===== src/rtl/decodificador_fifo.sv =====
// Decoder + FWFT FIFO: samples the 4-bit code S0..S3 on each Ready rising edge and decodes it to nibble ABCD.
// Latency: a word captured at edge t is visible at Dout after edge t (+2 cycles with DECOD_SYNC_EN).
// Backpressure: the head is held until Dout_valid & Dout_ack. A push into a full FIFO without a pop is dropped and sets Overflow.
//
// Ports: Clock, Reset_n (async active-low), S0..S3 (S0 = code MSB), Ready (rising edge = new word),
//        Clear (sync flush), Dout/Dout_valid/Dout_ack (FWFT head handshake), Count, Full, Empty, Overflow (sticky).
// Optional macro DECOD_SYNC_EN: runs S0..S3 and Ready through a 2-flop synchronizer before edge detect and decode.
module decodificador_fifo #(
   parameter int DEPTH = 4,
   localparam int AW = $clog2(DEPTH),
   localparam int CW = AW + 1
) (
   input  logic          Clock,
   input  logic          Reset_n,
   input  logic          S0,
   input  logic          S1,
   input  logic          S2,
   input  logic          S3,
   input  logic          Ready,
   input  logic          Clear,
   output logic [3:0]    Dout,
   output logic          Dout_valid,
   input  logic          Dout_ack,
   output logic [CW-1:0] Count,
   output logic          Full,
   output logic          Empty,
   output logic          Overflow
);

   localparam logic [CW-1:0] DEPTH_C = CW'(DEPTH);

   logic [3:0]    code_in;
   logic          ready_in;
   logic          ready_q;
   logic          push;
   logic          pop;
   logic          wr_en;
   logic [AW-1:0] wr_ptr;
   logic [AW-1:0] rd_ptr;
   logic [CW-1:0] cnt;
   logic          ovf;
   logic [3:0]    mem [DEPTH];

`ifdef DECOD_SYNC_EN
   logic [3:0] code_s1, code_s2;
   logic       ready_s1, ready_s2;

   // The Ready stages reset high so that a Ready held high across reset does not look like an edge.
   always_ff @(posedge Clock or negedge Reset_n) begin
      if (!Reset_n) begin
         code_s1  <= 4'h0;
         code_s2  <= 4'h0;
         ready_s1 <= 1'b1;
         ready_s2 <= 1'b1;
      end else begin
         code_s1  <= {S0, S1, S2, S3};
         code_s2  <= code_s1;
         ready_s1 <= Ready;
         ready_s2 <= ready_s1;
      end
   end

   assign code_in  = code_s2;
   assign ready_in = ready_s2;
`else
   assign code_in  = {S0, S1, S2, S3};
   assign ready_in = Ready;
`endif

   // The code-to-nibble mapping is a bijection, so every code decodes.
   function automatic logic [3:0] decode(input logic [3:0] code);
      case (code)
         4'b0101: decode = 4'h0;
         4'b1100: decode = 4'h1;
         4'b1001: decode = 4'h2;
         4'b0000: decode = 4'h3;
         4'b0001: decode = 4'h4;
         4'b1111: decode = 4'h5;
         4'b0100: decode = 4'h6;
         4'b1011: decode = 4'h7;
         4'b0111: decode = 4'h8;
         4'b0011: decode = 4'h9;
         4'b1101: decode = 4'hA;
         4'b0010: decode = 4'hB;
         4'b1110: decode = 4'hC;
         4'b1000: decode = 4'hD;
         4'b0110: decode = 4'hE;
         default: decode = 4'hF;   // 1010
      endcase
   endfunction

   assign Empty      = (cnt == '0);
   assign Full       = (cnt == DEPTH_C);
   assign Count      = cnt;
   assign Overflow   = ovf;
   assign Dout_valid = ~Empty;
   assign Dout       = Empty ? 4'h0 : mem[rd_ptr];

   assign push  = ready_in & ~ready_q;
   assign pop   = ~Empty & Dout_ack;
   // When full, a simultaneous pop frees the slot at rd_ptr, which is the slot wr_ptr points to.
   assign wr_en = push & ~Clear & (~Full | pop);

   always_ff @(posedge Clock) begin
      if (wr_en) mem[wr_ptr] <= decode(code_in);
   end

   always_ff @(posedge Clock or negedge Reset_n) begin
      if (!Reset_n) begin
         ready_q <= 1'b1;
         wr_ptr  <= '0;
         rd_ptr  <= '0;
         cnt     <= '0;
         ovf     <= 1'b0;
      end else begin
         ready_q <= ready_in;   // edge detector tracks Ready even during Clear
         if (Clear) begin
            wr_ptr <= '0;
            rd_ptr <= '0;
            cnt    <= '0;
            ovf    <= 1'b0;
         end else begin
            if (wr_en) wr_ptr <= wr_ptr + 1'b1;
            if (pop)   rd_ptr <= rd_ptr + 1'b1;
            if (wr_en && !pop)      cnt <= cnt + 1'b1;
            else if (!wr_en && pop) cnt <= cnt - 1'b1;
            if (push && Full && !pop) ovf <= 1'b1;
         end
      end
   end

endmodule

===== config.mk =====
export PLATFORM = asap7
export DESIGN_NAME = decodificador_fifo
export DESIGN_NICKNAME = d
export VERILOG_FILES = /design/src/rtl/decodificador_fifo.sv
export SDC_FILE = /design/constraint.sdc
export NUM_CORES = 1
export LEC_CHECK = 0
export ABC_AREA = 1
export BUFFER_PORTS_ARGS = -buffer_cell BUFx2_ASAP7_75t_R
export CAP_MARGIN = 20
export CORE_AREA = 1 1 8.1 9
export CORNER = BC
export DETAILED_ROUTE_END_ITERATION = 8
export DIE_AREA = 0 0 9.1 10
export PLACE_DENSITY = 0.57
export SETUP_SLACK_MARGIN = 20.0
export SYNTH_ARGS = -nofsm -noshare
export SYNTH_HDL_FRONTEND = slang
export SYNTH_SLANG_ARGS = --single-unit

===== constraint.sdc =====
# times in ps, capacitances in fF
create_clock -name Clock -period 210 [get_ports Clock]
set_input_delay 21 -clock Clock [delete_from_list [all_inputs] [get_ports Clock]]
set_output_delay 21 -clock Clock [all_outputs]
set_load 0.5 [all_outputs]

==> results.ini, run 1 <==
[final_layout]
area_growth_pct = 22.4
antenna_cells = 0
drive_above_1_share_pct = 34.3
layout_commonest_cell = AO21x1
mostFrequentLayoutCells = 32 x AO21x1, 25 x BUFx2, 21 x NOR2x1
instances_no_fill = 262
nets = 214

[job]
cap_viol_max_count = 0

[global_routing]
grt_pass1_vias = 1450
grt_pass1_wl_um = 631
overflow = 0
grt_use_total_pct = 5.59
grt_max_degree = 14

[placed_design]
dp_hpwl_um = 289
port_buffers = 19
gp_congestion = 0.523
dp.cells = 246

[min_path]
min_path_type = in -> reg
hold_path.startpoint = Clear

[power_and_ir_drop]
leakage_uw = 0.0138
irDropWorstVdd_uv = 5560
power.density_nw_per_um2 = 30800

[timing]
rsz0062_at_grt = yes
skew_ps = 3.36
finalHoldViolCount = 0
report.final.slew_viol_count = 0
fin_crit_ps = 188
max_freq_ghz = 5.33
period_share_pct = 89.3
worst_pin_slew_ps = 45.8
finalSetupViolations = 0
maxSlewHeadroom_pct = 85.7
fin_setup_tns_ps = 0

[setup_path]
reg2reg_from = Count[2]
slowest_stage = DFFASRHQNx1
regToRegSetupSlack_ps = 24
startpoint_type = flop
endpoint_kind = output pin
cp.required_ps = 189
reg2reg_depth = 7
cp_max_fo = 6
path_cells = NAND2x2 > NOR2x2 > BUFx6f > AOI21x1 > BUFx3
cp-endpoint = Dout[1]
slowest_delay_ps = 53
critPathLaunch = Count[1]
rr_endpoint = mem[1][3]
crit_type = reg -> out
arrival_ps = 167

[cts]
cts_tree = built
clk_pin_slew_ps = 29
insertion_delay_ps = 37
htreeDepth = 1
cts_num_sinks = 25
cts_buffers = 3
clk_path_buf_depth = 2
cts_root_buf = BUFx2

[routing]
routedWlPerCell_um = 1.45
drt-initial-drc-count = 16
detail_route.drc_violations = 0
drtPass1Iterations = 2
viasPerCell = 5.62
ant_nets = 0
wl_m4_um = 31
vias = 1472
wl_m3_um = 196
wl_m2_um = 145
routed_wirelength_um = 381

[synthesis]
syn_area_per_cell_um2 = 0.130
ys_warn_count = 1
ys_ff_latch = 25
yosysSeqAreaShare_pct = 38.4
synthCells = 162
syn_area_um2 = 21.0
async_flop_share_pct = 36.0
netlist-cell-type-count = 28
synth_ff_type = DFFHQNx1

[floorplanning]
rows = 29
initial_core_util_pct = 38.0
die_y_um = 10
core-area_um2 = 55.4
die-area_um2 = 91.0
die_w_um = 9.10
io_pins = 20

[status]
status = completed

synth_stat cells, types with 2 or more instances:
master       count  area, um^2
NAND2x2          4       0.583
NAND3x1          2       0.321
DFFASRHQNx1      9        3.41
INVx1           19       0.831
NOR2x1          21        1.84
NAND2x1          8       0.700
AND2x2           3       0.262
AND3x1           3       0.262
AO21x1          32        2.80
BUFx6f           4       0.583
AOI21x1          8       0.933
NOR2x2           6       0.875
DFFHQNx1        16        4.67
OAI21x1          5       0.583
AO21x2           6       0.612
OA21x2           4       0.408
worst min-delay path by stage:
stage	end	slack [ps]	cells after the start
after floorplan	ready_q	-5	0
after global placement	ready_q	25	1
after detailed placement	ready_q	25	1
after CTS	Count[2]	0.4	3
after global routing	rd_ptr[0]	4	3
final	rd_ptr[0]	5	3
what timing repair did:
| item | CTS | global route |
|---|---|---|
| hold buffers | 4 | 1 |
| endpoints found under the setup margin | 13 | 16 |
| setup buffers | 6 | 1 |
| endpoints found under the hold margin | 10 | 2 |
| gates resized for setup | 3 | 8 |
| pin swaps | 3 | 8 |
power by group:
| part | switching, uW | internal, uW |
|---|---|---|
| combinational | 200 | 225 |
| clock | 54.5 | 25.7 |
| sequential | 39.2 | 247 |
| total | 294 | 498 |
critical path, delay by kind of cell (launching register included):
kind,cells,cell delay [ps]
compound gates,1,10
buf+inv,2,31
simple gates,2,34
flops,1,53
flip-flops by register name, indices dropped and copies added (netlist names):
| register | count |
|---|---|
| wr_ptr | 2 |
| ready_q | 1 |
| mem | 16 |
| Count | 3 |
| Overflow | 1 |
| rd_ptr | 2 |
area by class of cell:
| type | count | area [um^2] |
|---|---|---|
| tie cells | 9 | 0.394 |
| clock buffers | 4 | 0.292 |
| flip-flops and latches | 25 | 8.08 |
| well taps | 58 | 1.69 |
| repair buffers | 36 | 3.02 |
| multi-input cells | 109 | 11.3 |
| inverters | 21 | 0.991 |
| fillers | 295 | 29.7 |
stage by stage:
| step | util [%] | cell area [um^2] | setup WS, ps | hold WS (ps) | total power [uW] |
|---|---|---|---|---|---|
| after floorplan | - | 21.4 | 17.3 | -4.79 | 596 |
| after global placement | 43.6 | 24.1 | 17.8 | 25.3 | 672 |
| after global routing | 46.5 | 25.7 | 15.5 | 4.13 | 821 |
| final | 46.5 | 25.7 | 22.4 | 5.35 | 792 |
| after detailed placement | 43.6 | 24.1 | 15.2 | 25.5 | 675 |
| after CTS | 45.7 | 25.3 | 20.9 | 0.412 | 779 |
metal layers:
| metal | up-vias | global-route usage [%] | part of all wire, % |
|---|---|---|---|
| M5 | 0 | 1.93 | 2.1 |
| M7 | - | 0 | 0 |
| M6 | 0 | 0 | 0 |
| M3 | 59 | 12.0 | 51 |
| M4 | 10 | 1.65 | 8.1 |
| M1 | 602 | - | - |
| M2 | 801 | 11.4 | 38 |
cells by family (layout without fill, tap and decap cells):
group / Yosys count / after routing / share of synthesized area [%]
compound gates: 59 / 59 / 27.9
other cells: 1 / 9 / 0.208
simple gates: 49 / 49 / 24.5
buf+inv: 27 / 61 / 8.18
xor+xnor: 1 / 1 / 0.763
flops: 25 / 25 / 38.4
Power figures use the tool's default switching activity.
==> run 2, diff against run 1 <==
--- a/config.mk
+++ b/config.mk
@@ -10,6 +10,7 @@
 export CAP_MARGIN = 20
 export CORE_AREA = 1 1 8.1 9
 export CORNER = BC
+export CTS_BUF_LIST = BUFx4_ASAP7_75t_R BUFx8_ASAP7_75t_R
 export DETAILED_ROUTE_END_ITERATION = 8
 export DIE_AREA = 0 0 9.1 10
 export PLACE_DENSITY = 0.57
==> run 2 against run 1 <==
  * The flow now finishes with violations (negative hold slack)
  * Register-to-register slack hardly changed
  * Worst setup slack got worse by 1.2 ps
  * Via count increased by 0.82%
  * Critical path type unchanged
  * Largest cell class unchanged
  * Largest power group unchanged
==> results.ini, run 2 (synthesized netlist as in run 1, its figures left out) <==
[final_layout]
nets = 215  ; +0.47%
largest_reg_flops = 16  ; unchanged
largest-register = mem
antenna_cells = 0  ; unchanged
post-route-util_pct = 46.7  ; +0.26 points
mostFrequentLayoutCells = 32 x AO21x1, 21 x NOR2x1, 20 x BUFx2
area_growth_pct = 23.1
drive_above_1_share_pct = 34.1  ; -0.17 points
layout_commonest_cell = AO21x1

[cts]
cts_tree = built
clk_pin_slew_ps = 20  ; -9 ps
htreeDepth = 1  ; unchanged
cts_root_buf = BUFx4
clk_path_buf_depth = 2  ; unchanged
cts_buffers = 3  ; unchanged
insertion_delay_ps = 40  ; +3 ps
cts_num_sinks = 25  ; unchanged

[job]
cap_viol_max_count = 0  ; unchanged

[timing]
rsz0062_at_grt = yes
period_share_pct = 89.9  ; +0.59 points
max_freq_ghz = 5.30  ; -0.65%
finalHoldViolCount = 2  ; +2
skew_ps = 2.00  ; -1.36 ps
worst_pin_slew_ps = 46.2  ; +0.375 ps
finalSetupViolations = 0  ; unchanged
whs_ps = -0.338  ; -5.69 ps
report.final.slew_viol_count = 0  ; unchanged
maxSlewHeadroom_pct = 85.6  ; -0.12 points
fin_crit_ps = 189  ; +1.24 ps
fin_setup_tns_ps = 0  ; unchanged

[power_and_ir_drop]
power.density_nw_per_um2 = 31200  ; +1.4%
leakage_uw = 0.0139  ; +1.0%
power_uw = 808  ; +2.0%
irDropWorstVdd_uv = 5690  ; +2.3%

[setup_path]
slowest_stage = DFFASRHQNx1
cp_num_buf_inv = 2  ; unchanged
cp.required_ps = 189  ; about the same
cp_max_fo = 6  ; unchanged
crit_type = reg -> out
path_cells = NAND2x2 > NOR2x2 > BUFx6f > AOI21x1 > BUFx3
endpoint_kind = output pin
regToRegSetupSlack_ps = 23  ; about the same
crit_family = flip-flops
arrival_ps = 168  ; about the same
startpoint_type = flop
slowest_delay_ps = 51  ; -2 ps

[placed_design]
dp_hpwl_um = 289  ; unchanged
port_buffers = 19  ; unchanged
gp_congestion = 0.523  ; unchanged

[global_routing]
grt_max_degree = 14  ; unchanged
grt_use_total_pct = 5.60  ; +0.0081 points
overflow = 0  ; unchanged
grt_pass1_vias = 1447  ; -0.21%
grt_pass1_wl_um = 632  ; +0.16%

[routing]
viasPerCell = 5.64  ; +0.43%
routed_wirelength_um = 391  ; +2.6%
drt-initial-drc-count = 22  ; +6
detail_route.drc_violations = 0  ; unchanged
drtPass1Iterations = 2  ; unchanged
routedWlPerCell_um = 1.49  ; +2.2%
vias = 1484  ; +0.82%
ant_nets = 0  ; unchanged

[status]
violations = negative hold slack
status = complete, but fails checks

[floorplanning]
io_pins = 20  ; unchanged
rows = 29  ; unchanged
die_w_um = 9.10  ; unchanged
die-area_um2 = 91.0  ; unchanged
core-area_um2 = 55.4  ; unchanged
initial_core_util_pct = 38.0  ; unchanged
die_y_um = 10  ; unchanged

[min_path]
min_path_type = in -> async

run 2: worst paths after layout:
kind	cells after the start	startpoint	endpoint
min	3	Reset_n	Overflow
max in group asynchronous	3	Reset_n	ready_q
min in group Clock	3	Clear	rd_ptr[0]
min reg2reg	2	mem[0][3]	mem[0][3]
max	5	Count[1]	Dout[1]
max reg2reg	9	Count[1]	Count[0]
run 2: tightest hold or removal path, cell delays in order:
cell	delay, ps
BUFx2	10
BUFx2	12
BUFx2	22
run 2: cell type report:
| type | instances | area (um^2) |
|---|---|---|
| fill | 293 | 29.5 |
| timing repair buffer | 36 | 2.97 |
| tap | 58 | 1.69 |
| tie | 9 | 0.394 |
| inverter | 21 | 0.991 |
| multi-input combinational | 110 | 11.3 |
| sequential | 25 | 8.08 |
| clock buffer | 4 | 0.408 |
run 2: metrics by stage:
step | area, um^2 | setup slack [ps] | std cells | hold slack, ps
detailed placement | 24.1 | 15.2 | 246 | 25.5
finish | 25.9 | 21.2 | 263 | -0.338
global placement | 24.1 | 17.8 | 246 | 25.3
floorplan | 21.4 | 17.3 | 170 | -4.79
CTS | 25.4 | 20.4 | 259 | 0.179
global route | 25.9 | 15.1 | 263 | 0.153
run 2: routing by layer:
layer | routed length, um | up-vias | global-route usage, %
M1 | - | 605 | -
M2 | 144 | 803 | 11.4
M3 | 203 | 64 | 12.0
M4 | 34 | 12 | 1.79
M5 | 8 | 0 | 1.79
M6 | 0 | 0 | 0
M7 | 0 | - | 0
run 2: what timing repair did:
action | CTS | global route
hold buffers | 4 | 0
gates cloned | 0 | 1
endpoints found under the hold margin | 10 | 0
setup buffers | 5 | 3
pin swaps | 2 | 5
endpoints found under the setup margin | 12 | 13
resized for setup | 3 | 6
run 2: power by group:
group	leakage, uW	switching (uW)	total, uW	internal [uW]
Clock	0.000304	54.5	100	45.8
Sequential	0.00329	39.4	287	247
Combinational	0.0103	199	421	221
==> run 3, diff against run 2 <==
--- a/config.mk
+++ b/config.mk
@@ -8,12 +8,12 @@
 export ABC_AREA = 1
 export BUFFER_PORTS_ARGS = -buffer_cell BUFx2_ASAP7_75t_R
 export CAP_MARGIN = 20
-export CORE_AREA = 1 1 8.1 9
+export CORE_AREA = 1 1 6.6 10.9
 export CORNER = BC
 export CTS_BUF_LIST = BUFx4_ASAP7_75t_R BUFx8_ASAP7_75t_R
 export DETAILED_ROUTE_END_ITERATION = 8
-export DIE_AREA = 0 0 9.1 10
-export PLACE_DENSITY = 0.57
+export DIE_AREA = 0 0 7.6 11.9
+export PLACE_DENSITY = 0.58
 export SETUP_SLACK_MARGIN = 20.0
 export SYNTH_ARGS = -nofsm -noshare
 export SYNTH_HDL_FRONTEND = slang
==> constraint.sdc (replaced) <==
# times in ps, capacitances in fF
create_clock -name Clock -period 210 [get_ports Clock]
set_input_delay 21 -clock Clock [delete_from_list [all_inputs] [get_ports Clock]]
set_output_delay 21 -clock Clock [all_outputs]
set_load 1 [all_outputs]
==> run 3 against run 2 <==
  * The flow still finishes with violations (negative hold slack)
  * Sequential power about the same
  * Final area increased by 1.3%
  * Sequential share of layout area decreased by 0.40 points
  * Worst hold slack got worse by 1.7 ps
  * Clock skew increased by 1.8 ps
  * First-iteration DRC count increased by 110%
  * Sequential cell count unchanged
  * Final cell count increased by 5.3%
  * Power increased by 0.98%
  * Register-to-register slack about the same
  * Non-clock buffer count unchanged
  * Fmax decreased by 0.70%
  * Largest cell class unchanged
==> results.ini, run 3 (synthesized netlist as in run 1, its figures left out) <==
[status]
status = complete, but fails checks
violations = negative hold slack

[timing]
max_freq_ghz = 5.26  ; -0.70%
skew_ps = 3.75  ; +1.75 ps
maxSlewHeadroom_pct = 84.4  ; -1.1 points
finalSetupViolations = 0  ; unchanged
worst_pin_slew_ps = 49.9  ; +3.67 ps
report.final.slew_viol_count = 0  ; unchanged
period_share_pct = 90.5  ; +0.64 points
fin_crit_ps = 190  ; +1.34 ps
fin_setup_tns_ps = 0  ; unchanged
rsz0062_at_grt = yes
whs_ps = -2.02  ; -1.68 ps
finalHoldViolCount = 4  ; +2

[cts]
cts_tree = built
cts_buffers = 3  ; unchanged
clk_path_buf_depth = 2  ; unchanged
insertion_delay_ps = 41  ; about the same
clk_pin_slew_ps = 23  ; +3 ps
cts_num_sinks = 25  ; unchanged
cts_root_buf = BUFx4
htreeDepth = 1  ; unchanged

[power_and_ir_drop]
irDropWorstVdd_uv = 14300  ; +150%
power.density_nw_per_um2 = 31100  ; -0.31%
leakage_uw = 0.0139  ; -0.14%
power_uw = 816  ; +0.98%

[setup_path]
reg2reg_from = Count[1]
startpoint_type = flop
slowest_delay_ps = 48  ; -3 ps
slowest_stage = DFFASRHQNx1
rr_endpoint = Count[2]
cp.required_ps = 189  ; about the same
crit_top_cell = AO21x1
cp_max_fo = 6  ; unchanged
crit_type = reg -> out
path_cells = BUFx3 > AO21x1 > AO21x1 > AOI21x1 > BUFx2
regToRegSetupSlack_ps = 23  ; about the same
arrival_ps = 169  ; about the same
reg2reg_depth = 8  ; -1
endpoint_kind = output pin

[floorplanning]
die_y_um = 11.9  ; +19%
rows = 36  ; +24%
die_w_um = 7.60  ; -16%
core-area_um2 = 54.1  ; -2.4%
die-area_um2 = 90.4  ; -0.62%
io_pins = 20  ; unchanged
initial_core_util_pct = 38.9  ; +0.93 points

[final_layout]
drive_above_1_share_pct = 34.6  ; +0.49 points
nets = 215  ; unchanged
area_growth_pct = 24.7
largest-register = mem
antenna_cells = 0  ; unchanged
layout_commonest_cell = AO21x1
largest_reg_flops = 16  ; unchanged
mostFrequentLayoutCells = 32 x AO21x1, 23 x BUFx2, 22 x NOR2x1

[placed_design]
dp_hpwl_um = 318  ; +9.8%
gp_congestion = 0.492  ; -5.9%
port_buffers = 19  ; unchanged

[routing]
vias = 1449  ; -2.4%
routed_wirelength_um = 414  ; +5.9%
drtPass1Iterations = 2  ; unchanged
drt-initial-drc-count = 46  ; +110%
wl_m2_um = 137  ; -4.9%
viasPerCell = 5.23  ; -7.3%
wl_m3_um = 251  ; +24%
routedWlPerCell_um = 1.49  ; +0.53%
maxUsedRoutingLayer = M5
ant_nets = 0  ; unchanged
detail_route.drc_violations = 0  ; unchanged
wl_m4_um = 16  ; -53%

[global_routing]
grt_max_degree = 14  ; unchanged
grt_pass1_wl_um = 670  ; +6.0%
grt_pass1_vias = 1440  ; -0.48%
grt_use_total_pct = 5.79  ; +0.20 points
overflow = 0  ; unchanged

[job]
cap_viol_max_count = 0  ; unchanged

[min_path]
min_path_type = in -> async

## run 3: report_power, final
group / switching [uW] / leakage [uW] / internal, uW
clock network: 54.5 / 0.000304 / 45.8
registers: 38.8 / 0.00329 / 247
logic: 210 / 0.0103 / 219
total: 303 / 0.0139 / 512
## run 3: final cells by class
cell class / instances / area, um^2
clock buffers: 4 / 0.408
flip-flops and latches: 25 / 8.08
well taps: 72 / 2.10
tie cells: 9 / 0.394
inverters: 21 / 1.01
multi-input cells: 110 / 11.3
repair buffers: 36 / 2.93
fillers: 299 / 27.8
## run 3: worst max path at each step
stage,slack (ps),endpoint,from,depth (start not counted)
3_3_place_gp,19,mem[2][0],Count[1],6
2_1_floorplan,15,Count[2],Count[2],9
3_5_place_dp,17,Count[2],Count[1],8
5_1_grt,14,Dout[3],rd_ptr[0],5
4_1_cts,21,Dout[3],rd_ptr[0],5
6_report,20,Dout[3],rd_ptr[0],5
## run 3: repair_timing
action	4_1_cts	5_1_grt
endpoints found under the hold margin	10	0
setup endpoints to repair	9	13
gates cloned	0	1
gates resized for setup	3	3
setup buffers	6	2
hold buffers	4	0
pin swaps	1	4
## run 3: per-layer routing
layer,up-vias,track usage (%)
M1,605,-
M2,793,10.4
M3,42,14.1
M4,9,1.50
M5,0,1.66
M6,0,0
M7,-,0
## run 3: stage by stage
| stage | util, % | setup slack [ps] | area [um^2] | instances |
|---|---|---|---|---|
| floorplan | - | 15.0 | 21.4 | 170 |
| global placement | 45.4 | 18.6 | 24.6 | 260 |
| detailed placement | 45.4 | 17.0 | 24.6 | 260 |
| CTS | 47.9 | 21.0 | 25.9 | 274 |
| global route | 48.5 | 14.2 | 26.2 | 277 |
| finish | 48.5 | 19.8 | 26.2 | 277 |
## run 3: worst max-delay path, delay by kind of cell (launching register included)
| kind | cells | cell delay (ps) |
|---|---|---|
| buffers and inverters | 2 | 36 |
| AOI/OAI and AO/OA | 3 | 43 |
| DFF | 1 | 48 |
